$ cat src/rtl/tinymoa_nibble_sequencer.sv
`default_nettype none
// +----------------------------------------------------------------------------+
// | Module   : tinymoa_nibble_sequencer                                        |
// | Purpose  : Operand sequencer for the TinyMOA nibble-serial datapath.       |
// |            Accepts a full-width op on a valid/ready handshake, feeds the   |
// |            4-bit ALU one nibble per cycle (LS nibble first), chains the    |
// |            carry/compare flags between nibbles, assembles the result word |
// |            and offers it with the final flags on a second handshake.       |
// | Ports    : clk, rstn (async, active-low)                                   |
// |            start_valid/start_ready, opcode_in, a_in, b_in  - op intake     |
// |            alu_en, alu_opcode, alu_a, alu_b, alu_carry, alu_cmp - to ALU   |
// |            alu_result, alu_carry_in, alu_cmp_in            - from ALU      |
// |            result_valid/result_ready, result, carry_out, cmp_out - output  |
// | Revision : 1.0  initial release                                            |
// +----------------------------------------------------------------------------+
module tinymoa_nibble_sequencer #(
  parameter int NIBBLES = 8
) (
  input  logic                   clk,
  input  logic                   rstn,
  input  logic                   start_valid,
  output logic                   start_ready,
  input  logic [3:0]             opcode_in,
  input  logic [4*NIBBLES-1:0]   a_in,
  input  logic [4*NIBBLES-1:0]   b_in,
  output logic                   alu_en,
  output logic [3:0]             alu_opcode,
  output logic [3:0]             alu_a,
  output logic [3:0]             alu_b,
  output logic                   alu_carry,
  output logic                   alu_cmp,
  input  logic [3:0]             alu_result,
  input  logic                   alu_carry_in,
  input  logic                   alu_cmp_in,
  output logic                   result_valid,
  input  logic                   result_ready,
  output logic [4*NIBBLES-1:0]   result,
  output logic                   carry_out,
  output logic                   cmp_out
);

  localparam int W  = 4 * NIBBLES;
  localparam int CW = (NIBBLES > 1) ? $clog2(NIBBLES) : 1;
  localparam logic [CW-1:0] LAST_NIB = CW'(NIBBLES - 1);

  localparam logic [1:0] ST_IDLE = 2'd0;
  localparam logic [1:0] ST_RUN  = 2'd1;
  localparam logic [1:0] ST_DONE = 2'd2;

  logic [1:0]    state;
  logic [W-1:0]  a_sh;
  logic [W-1:0]  b_sh;
  logic [W-1:0]  res_sh;
  logic [W-1:0]  res_next;
  logic [CW-1:0] cnt;
  logic [3:0]    opcode_r;
  logic          carry_r;
  logic          cmp_r;

  // Result nibbles enter at the top and migrate down, so after NIBBLES
  // shifts the first (least-significant) nibble sits at bits [3:0].
  generate
    if (NIBBLES > 1) begin : g_res_multi
      assign res_next = {alu_result, res_sh[W-1:4]};
    end else begin : g_res_single
      assign res_next = alu_result;
    end
  endgenerate

  always_ff @(posedge clk or negedge rstn) begin
    if (!rstn) begin
      state    <= ST_IDLE;
      a_sh     <= '0;
      b_sh     <= '0;
      res_sh   <= '0;
      cnt      <= '0;
      opcode_r <= '0;
      carry_r  <= 1'b0;
      cmp_r    <= 1'b0;
    end else begin
      case (state)
        ST_IDLE: begin
          if (start_valid) begin
            opcode_r <= opcode_in;
            a_sh     <= a_in;
            b_sh     <= b_in;
            cnt      <= '0;
            // Subtract-class ops compute A + ~B + 1, so the chain starts
            // with carry set; compare starts "equal so far".
            carry_r  <= opcode_in[3];
            cmp_r    <= 1'b1;
            state    <= ST_RUN;
          end
        end
        ST_RUN: begin
          a_sh    <= a_sh >> 4;
          b_sh    <= b_sh >> 4;
          res_sh  <= res_next;
          carry_r <= alu_carry_in;
          cmp_r   <= alu_cmp_in;
          if (cnt == LAST_NIB) begin
            cnt   <= '0;
            state <= ST_DONE;
          end else begin
            cnt   <= cnt + CW'(1);
          end
        end
        ST_DONE: begin
          if (result_ready) begin
            state <= ST_IDLE;
          end
        end
        default: state <= ST_IDLE;
      endcase
    end
  end

  wire in_run  = (state == ST_RUN);
  wire in_done = (state == ST_DONE);

  assign start_ready  = (state == ST_IDLE);
  assign alu_en       = in_run;
  assign alu_opcode   = opcode_r;
  assign alu_a        = in_run ? a_sh[3:0] : 4'd0;
  assign alu_b        = in_run ? b_sh[3:0] : 4'd0;
  assign alu_carry    = in_run & carry_r;
  assign alu_cmp      = in_run & cmp_r;

  // Outputs are gated by DONE so stale flags never leak out in IDLE/RUN.
  assign result_valid = in_done;
  assign result       = in_done ? res_sh : '0;
  assign carry_out    = in_done & carry_r;
  assign cmp_out      = in_done & cmp_r;

endmodule
`default_nettype wire

$ cat config.mk
export PLATFORM = ihp-sg13g2
export DESIGN_NAME = tinymoa_nibble_sequencer
export DESIGN_NICKNAME = d
export VERILOG_FILES = /design/src/rtl/tinymoa_nibble_sequencer.sv
export SDC_FILE = /design/constraint.sdc
export NUM_CORES = 1
export LEC_CHECK = 0
export BUFFER_PORTS_ARGS = -buffer_cell sg13g2_buf_2
export CAP_MARGIN = 15
export CORE_ASPECT_RATIO = 1.75
export CORE_MARGIN = 25
export CORE_UTILIZATION = 59
export DETAILED_ROUTE_END_ITERATION = 6
export GPL_ROUTABILITY_DRIVEN = 0
export PLACE_DENSITY = 0.95
export RECOVER_POWER = 25
export SLEW_MARGIN = 20
export SYNTH_ARGS = -nofsm -noshare
export SYNTH_HDL_FRONTEND = slang
export SYNTH_SLANG_ARGS = --single-unit
export TNS_END_PERCENT = 10
$ cat constraint.sdc
create_clock -name clk -period 1.74 [get_ports clk]
set_input_delay 0.261 -clock clk [delete_from_list [all_inputs] [get_ports clk]]
set_output_delay 0.261 -clock clk [all_outputs]
set_load 0.03 [all_outputs]
=== Word-level counts from Yosys, hierarchy flattened ===
Index checks and enable logic that the tools add are counted.

* Bits in registers: 107
* Latch bits: 0
* RAM bits: 0
* ROM bits: 0
* Input bits: 78
* Output and inout bits: 51
* Memories kept: 0

* $add $sub $neg: 1
* $mul: 0
* Div/mod/pow operators: 0
* Magnitude comparators: 0
* Equal/unequal tests: 6
* Shift-type cells: 0
* Mux-type cells: 18
* Bitwise gates (word level): 4
* Reductions and logical operators: 5

{| class="wikitable"
|+ Operators by type and width
! operator !! count
|-
| case mux 32 bit (2 select lines) || 2
|-
| 2-to-1 mux 32 bit || 3
|-
| 2-to-1 mux 4 bit || 2
|-
| 2-to-1 mux 2 bit || 3
|-
| 2-to-1 mux 3 bit || 2
|-
| case mux 2 bit (3 select lines) || 1
|-
| case mux 3 bit (2 select lines) || 1
|-
| AND 1 bit || 4
|-
| inequality test 2 bit (second input constant) || 2
|-
| case mux 1 bit (2 select lines) || 2
|-
| AND reduction 2 bit || 2
|-
| adder 3 x 1 -> 3 bit (second input constant) || 1
|-
| equality test 3 bit (second input constant) || 1
|-
| AND reduction 3 bit || 1
|-
| equality test 2 x 1 -> 1 bit (second input constant) || 1
|-
| equality test 2 bit (second input constant) || 1
|-
| logical NOT 2 bit || 1
|-
| 2-to-1 mux 1 bit || 2
|-
| inequality test 2 x 1 -> 1 bit (second input constant) || 1
|-
| nonzero test 2 bit || 1
|}

=== Logic depth before layout (Yosys ltp) ===
Gate-level depths: netlist of run 1.

* Depth in word-level cells: 3
* Depth in mapped cells: 6
* Gate-level depth less buffers: 3

=== Worst setup path before layout of run 1 ===
No wires, ideal clock.

* Kind: flip-flop to output port
* Start point: register state[0]
* End point: output port alu_a[0]
* Arrival time: 770 ps
* Data required time: 1479 ps
* Slack: 709 ps
* Cell stages (with the launch flop): 7
* Path buffers: 3
* Cell sequence: dfrbpq_1 -> buf_8 -> nand2b_1 -> buf_4 -> inv_2 -> buf_2 -> and2_1

* Word-level cells in the longest chain between the ends: 2

{| class="wikitable"
|+ RTL lines
! item !! RTL line !! RTL
|-
| start, declared || 50 || <nowiki>logic [1:0] state;</nowiki>
|-
| start signal, assigned || 72 || <nowiki>state <= ST_IDLE;</nowiki>
|-
| start signal, assigned || 92 || <nowiki>state <= ST_RUN;</nowiki>
|-
| start signal, assigned || 103 || <nowiki>state <= ST_DONE;</nowiki>
|-
| equality test 2 x 1 -> 1 bit || 118 || <nowiki>wire in_run = (state == ST_RUN);</nowiki>
|-
| named net alu_en || 26 || <nowiki>output logic alu_en,</nowiki>
|-
| 2-to-1 mux 4 bit || 124 || <nowiki>assign alu_a = in_run ? a_sh[3:0] : 4'd0;</nowiki>
|-
| end, declared || 28 || <nowiki>output logic [3:0] alu_a,</nowiki>
|}

The timed path passes the listed nets, and every way through them passes these cells.

=== Worst setup path in the final report of run 1 ===
* Start point: register state[1]
* End point: output port result[16]

* Word-level cells in the longest chain between the ends: 2

{| class="wikitable"
|+ RTL lines
! item !! RTL line !! RTL
|-
| equality test 2 bit || 119 || <nowiki>wire in_done = (state == ST_DONE);</nowiki>
|-
| 2-to-1 mux 32 bit || 131 || <nowiki>assign result = in_done ? res_sh : '0;</nowiki>
|-
| end, declared || 37 || <nowiki>output logic [4*NIBBLES-1:0] result,</nowiki>
|}

No other way between the ends.

==> results of run 1 <==
==> final cells by class <==
class,instances,area (um^2)
sequential,107,5242
fill,664,4117
multi-input combinational,324,3398
timing repair buffer,212,1780
clock buffer,17,749.3
inverter,10,56.25
clock inverter,5,27.22
==> synth_stat cells (all sizes together) <==
| master | count | area (um^2) |
|---|---|---|
| nand4 | 1 | 10.89 |
| and2 | 44 | 399.2 |
| nor2 | 5 | 43.55 |
| mux2 | 38 | 689.5 |
| nand3 | 4 | 36.29 |
| o21ai | 127 | 1152 |
| a21oi | 1 | 9.072 |
| inv | 10 | 56.25 |
| dfrbpq | 107 | 5242 |
| nor2b | 32 | 293.9 |
| nand2 | 6 | 47.17 |
| a22oi | 62 | 672.6 |
| nand2b | 2 | 18.14 |
| or2 | 2 | 18.14 |
| buf | 48 | 642.3 |
==> metal layers <==
| metal | part of all wire [%] | vias up | GRT usage (%) |
|---|---|---|---|
| Metal1 | - | 2200 | - |
| Metal4 | 5.0 | 2 | 0.05705 |
| Metal3 | 41 | 153 | 12.09 |
| Metal5 | 0.040 | - | 0 |
| Metal2 | 54 | 2023 | 23.36 |
==> kinds of logic (layout without fill, tap and decap cells) <==
family / Yosys count / count (layout) / synth area share (%)
simple gates: 96 / 96 / 9.295
mux: 38 / 38 / 7.389
buf+inv: 58 / 244 / 7.486
flops: 107 / 107 / 56.18
compound gates: 190 / 190 / 19.65
==> path summary, 6_finish.rpt <==
check                      startpoint         end  cells after the start
setup / recovery             state[1]  result[16]                      4
hold / removal               b_in[30]    b_sh[30]                      3
setup reg to reg             state[0]     b_sh[7]                      7
hold reg to reg               a_sh[1]     a_sh[1]                      2
max in group asynchronous        rstn  res_sh[14]                      4
min in group asynchronous        rstn   res_sh[3]                      2
==> tightest hold or removal path, cell delays in order <==
cell     delay (ps)
buf_2            60
nand3_1          40
o21ai_1          40
==> power groups by stage <==
stage | Clock, mW | Sequential, mW | Combinational (mW)
after detailed placement | 0 | 5.18 | 2.07
after global routing | 2.18 | 5.22 | 2.28
after CTS | 2.09 | 5.16 | 2.09
after global placement | 0 | 5.13 | 1.98
after floorplan | 0 | 5.06 | 1.64
final | 2.06 | 5.15 | 2.09
==> per-stage QoR <==
| stage | utilization [%] | hold WS [ps] | setup slack, ps | std cells | instance area (um^2) |
|---|---|---|---|---|---|
| detailed placement | 68.14 | 285.0 | 300.0 | 653 | 10470 |
| floorplan | - | 269.0 | 709.2 | 489 | 9333 |
| global route | 73.21 | 103.6 | 43.55 | 675 | 11250 |
| finish | 73.21 | 147.0 | 166.0 | 675 | 11250 |
| global placement | 68.14 | 281.3 | 390.7 | 653 | 10470 |
| CTS | 73.19 | 126.0 | 23.19 | 675 | 11250 |
==> what timing repair did <==
action                     4_1_cts  5_1_grt
setup endpoints to repair        0        7
resized for setup                0        1
hold buffers                     0        0
==> sequential cells by signal, indices dropped and copies added (netlist names) <==
register    cells
a_sh           32
alu_opcode      4
b_sh           32
carry_r         1
cmp_r           1
cnt             3
res_sh         32
state           2
==> placed cells by master (no fill, tap or decap), types with 3 or more instances in the layout <==
| cell | synthesis | layout |
|---|---|---|
| dfrbpq_1 | 107 | 107 |
| nor2b_1 | 31 | 31 |
| mux2_1 | 38 | 38 |
| nand3_1 | 4 | 4 |
| buf_1 | 14 | 79 |
| buf_2 | 12 | 133 |
| o21ai_1 | 127 | 127 |
| buf_16 | 1 | 16 |
| a22oi_1 | 62 | 62 |
| nand2_1 | 5 | 5 |
| inv_1 | 9 | 14 |
| and2_1 | 44 | 44 |
| nor2_1 | 3 | 3 |
==> run summary, run 1 <==
For this floorplan the total number of well-tap instances is 0. The worst IR drop on VDD came out at 6.781 mV. The tightest min-delay check is of the in -> reg type. TritonCTS built the clock tree. The y dimension of the die came out at 216.4 um.

The element type at the critical path start is a flip-flop. The netlist area before placement came out at 9333 um^2. The initial utilization of the core area, before any placement, comes to 60.72%. The max-slew violation total from the final report came out at 0. The routed length on Metal2 came out at 10740 um. The largest single stage delay on the critical path is 320 ps. The maximum fanout along the worst path came out at 8. Summed over all nets, wire length on Metal3 after detailed routing comes to 8050 um. The number of max-fanout violations in the final report is 1. The max capacitance violation total came out at 0. The cell-internal power came out at 7.085 mW.

The master of the slowest instance on the critical path is nor2b_1. The clock sink total came out at 107. The first detailed-routing pass took 4 iterations.

The number of antenna violations at the first check in global routing came out at 0. Buffers inserted during clock tree synthesis total 17. Dividing the synthesized area by the synthesized cell count gives 19.09 um^2. The tree is rooted in a buf_8. Power spread over the standard cell area amounts to 826.9 nW/um^2.

The first routing iteration left 301 violations. The global-route wire length before repair is 30300 um. After detailed routing, the average wire length per cell comes to 29.33 um. Walking the worst path, the cells encountered are nor2b_1 -> buf_1 -> and2_1 -> buf_2. The element type at the critical path end is an output port. The portion of total power attributed to the clock network is 22.2%. At the worst endpoint, the required time is 1480 ps.

For this run, the total global-route usage over all layers was measured as 8.561%. The fraction of layout instances using a drive strength above 1 came out at 23.11%. The antenna diode count came out at 0.

The H-tree depth is 4. The post-synthesis register bit count came out at 107. The unique cell type count in the Yosys netlist came out at 23. The total Metal4 wirelength after detailed routing is 998 um. The area growth from synthesis to layout is 20.57%.

The run finished, with violations left. The register-to-register setup slack came out at 230 ps. Summed over all nets, the switching power comes to 2.220 mW. The fraction of the yosys area taken by sequential cells came out at 56.18%.

The setup violation total in the final timing report came out at 0. The sum of negative setup slack came out at 0 ps. The detail-routed via count per cell came out at 6.486. Summed over all cells, the static leakage comes to 343.0 nW.

The maximum clock insertion buffer count is 2. The count of nets left with antenna violations once routing finished came out at 0. Setup repair after global routing left no endpoint under its margin. The pin count of the biggest net entering global routing is 17. The number of port buffers is 128. The clock-pin transition on the worst setup and hold timing paths is 30 ps. For this design the top-level I/O count stands at 129. After detailed routing, the total wire length is 19800 um. The die outline width came out at 145.1 um. The global route total overflow is 0. Derived from the worst setup path, the maximum achievable clock frequency is 635.3 MHz.

The net count of the finished layout is 750. For this run, the number of Yosys warnings is 1. The buffer count from post-CTS setup fixing is 0. The path type of the worst setup path is reg -> out. The combined buffer and inverter count along the critical path came out at 2. The number of placement rows came out at 43. The number of DRC violations after detailed routing came out at 0. The area of the core region is 15370 um^2. The clock period minus worst slack is 1574 ps. The insertion delay of the later-clocked pin in the worst-skew pair is 290 ps. After legalization and detailed placement, the total HPWL measured 15960 um. In this run, the combinational gates consume 22.5% of the power. The count of vias placed by the detailed router is 4378. The cell count after synthesis came out at 489. Net switching is 23.86% of the power. In this run the tightest slew margin relative to its limit is 87.30%. The floorplan step defined a die boundary enclosing 31390 um^2. The critical path data arrival time came out at 1310 ps. The final period utilization came out at 90.46%. Sequential cells burn 55.4% of the power. The kind of cell with the highest combined delay along the critical path is simple AND/OR/NAND/NOR gates. The checks that failed: max-fanout violations. Total power for the finished layout comes to 9.305 mW.

The total nets after synthesis is 567. The measured slew at the worst slew-check pin came out at 318.4 ps. The post-route clock skew is 6.953 ps.

The number of global-route vias before repair came out at 4438. The hold violation total from the final report came out at 0.
Power figures use the tool's default switching activity.
==> run 2: changes to the inputs <==
--- a/config.mk
+++ b/config.mk
@@ -7,7 +7,7 @@
 export LEC_CHECK = 0
 export BUFFER_PORTS_ARGS = -buffer_cell sg13g2_buf_2
 export CAP_MARGIN = 15
-export CORE_ASPECT_RATIO = 1.75
+export CORE_ASPECT_RATIO = 1.2
 export CORE_MARGIN = 25
 export CORE_UTILIZATION = 59
 export DETAILED_ROUTE_END_ITERATION = 6
==> run 2 against run 1 <==
First-iteration DRC count is 8.0% higher. Clock power is 38% lower. Utilization is 3.1 points lower. Largest power group unchanged. Design area is 3.1% lower. Register-to-register slack better by 110 ps. The run still ends with max-fanout violations unresolved. Non-clock buffer count is 3 higher. Largest cell class unchanged. Global-route usage is 0.15 points lower. Sequential power hardly changed. Final cell count is 0.44% higher.
==> run summary, run 2 (synthesis results as in run 1) <==
The clock sink total came out at 107. The leakage power is 369.4 nW. Among all stages on the critical path, the largest delay is contributed by dfrbpq_1.

The net count of the finished layout is 753. The post-route clock skew is 3.911 ps. The count of antenna-violating nets left after detailed routing came out at 0. The power per cell area is 778.4 nW/um^2. The number of inserted filler cells in the final layout is 683. Once the clock tree was built, the resizer swapped 0 gates to a different size. STA classifies the critical path endpoint as an output port.

TritonCTS built the clock tree. The top cell types in the final layout, fill and taps aside, are o21ai_1, buf_2, dfrbpq_1. Setup repair after global routing left no endpoint under its margin. The number of port buffers is 128. The flow ran to the end, but the final reports show violations. The worst endpoint required time is 1480 ps. The checks that failed: max-fanout violations. The setup violation total in the final timing report came out at 0. On the worst path, the slowest cell contributes a delay of 240 ps.

The measured slew at the worst slew-check pin is 247.0 ps. The multi-input combinational cells in the finished layout cover a total of 3397 um^2. The insertion delay of the later-clocked pin in the worst-skew pair is 340 ps.

Dividing the detail-routed via count by the number of cells gives 6.357. Pin placement for this block handled 129 I/O pins. The min-delay analysis places its worst path in the category in -> reg. The fraction of layout instances using a drive strength above 1 is 22.12%. The final period utilization came out at 88.75%. At the worst endpoint, the arrival time is 1280 ps. In this run the worst path has a maximum fanout of 8. The sequential cell area came out at 5242 um^2.

The detailed router finished its first iteration with 325 violations. The max-slew violation total from the final report came out at 0. The headroom to the max-slew limit came out at 90.15%. After clock tree synthesis, the clock-pin slew on the worst setup and hold paths is 40 ps. The worst IR drop on VDD came out at 6.202 mV. After legalization and detailed placement, the total HPWL measured 15580 um. The total global routing track utilization is 8.413%. The maximum clock insertion buffer count came out at 2. The tree is rooted in a buf_4. For this run, design rule violations remaining after detail routing come to 0. The clock period minus worst slack came out at 1544 ps. For this floorplan the total number of well-tap instances is 0. Summing over every cut layer, the via total after detailed routing is 4310. The number of antenna violations at the first check in global routing is 0.

The H-tree was split into 4 levels. In the final timing run, aggregate negative setup slack is 0 ps. Across all hold checks on the routed design, the worst slack comes to 89.82 ps. The first-pass detailed-route iteration total came out at 4.

The count of hold-fix buffers inserted at cts is 0. The critical path is of the reg -> out type. The buffer count from post-CTS setup fixing came out at 0.

Across the run, the number of max-cap violations was 0. The per-cell routed wire length came out at 28.46 um. The number of placement rows came out at 36. The number of global-route vias before repair is 4235.

The area growth from synthesis to layout is 16.83%. For this configuration, the core starts out at a cell density of 60.04%. The floorplan step set the die height to 187.8 um. The area of the core region is 15550 um^2.

The die covers 30950 um^2. The pin count of the biggest net entering global routing came out at 17. The number of buffers inserted during clock tree synthesis is 17.

The number of max-fanout violations in the final report came out at 1. The global-route wire length before repair came out at 29340 um. Timing would allow up to 647.6 MHz. The signal on the critical path passes through nor2b_2 -> buf_1 -> and2_1 -> buf_2.

The element type at the critical path start is a flip-flop. In the final layout, the registers with the most flip-flops are a_sh x32, b_sh x32, res_sh x32. The antenna diode count came out at 0. The die outline width came out at 164.8 um. The routed wire length came out at 19300 um. The hold violation total from the final report is 0.

The global route total overflow came out at 0.
==> run 2: cell types whose count changed in the layout (fill, tap and decap cells not counted) <==
cell and change:
buf_16 -16, nand2b_2 -1, nor2b_2 +1, buf_4 +1, buf_2 -6, nand2b_1 +1, buf_8 +15, buf_1 +9
nor2b_1 -1
==> run 2: final cells by class <==
cell class,count,share of cell area [%]
sequential,107,48.07
multi-input combinational,324,31.15
inverter,10,0.5158
clock buffer,17,3.594
clock inverter,5,0.2496
timing repair buffer,215,16.42
==> run 2: worst max-delay path: cells and delay by family, from the launching register on <==
family,cells,cell delay (ps)
buffers and inverters,2,320
DFF,1,240
and+or+nand+nor,2,380
==> run 2: path summary, 6_finish.rpt <==
path	startpoint	slack [ps]	to	cells after the start
max	state[1]	200	result[26]	4
min	b_in[29]	90	b_sh[29]	3
max reg2reg	state[1]	340	b_sh[2]	7
min reg2reg	a_sh[0]	300	a_sh[0]	2
max in group asynchronous	rstn	970	a_sh[12]	3
min in group asynchronous	rstn	410	a_sh[8]	2
==> run 2: per-layer routing <==
layer	track usage (%)	vias up	wire, um
Metal5	0	-	0
Metal1	-	2207	-
Metal4	0.1279	0	637
Metal3	11.59	116	7712
Metal2	23.04	1987	10950
==> run 2: where the power goes <==
group | internal, mW | switching, mW
clock | 0.703 | 0.562
sequential | 4.72 | 0.427
combinational | 0.972 | 1.10
==> run 2: stage by stage <==
step           instance area [um^2]  instances  setup slack, ps  utilization (%)  total power [mW]
2_1_floorplan                  9333        489            709.2                -             6.702
3_3_place_gp                  10480        656            470.2            67.44             7.101
3_5_place_dp                  10480        656            384.3            67.44             7.244
4_1_cts                       10900        678            42.73            70.13             8.514
5_1_grt                       10900        678            25.17            70.14             8.876
6_report                      10900        678            195.8            70.14             8.488
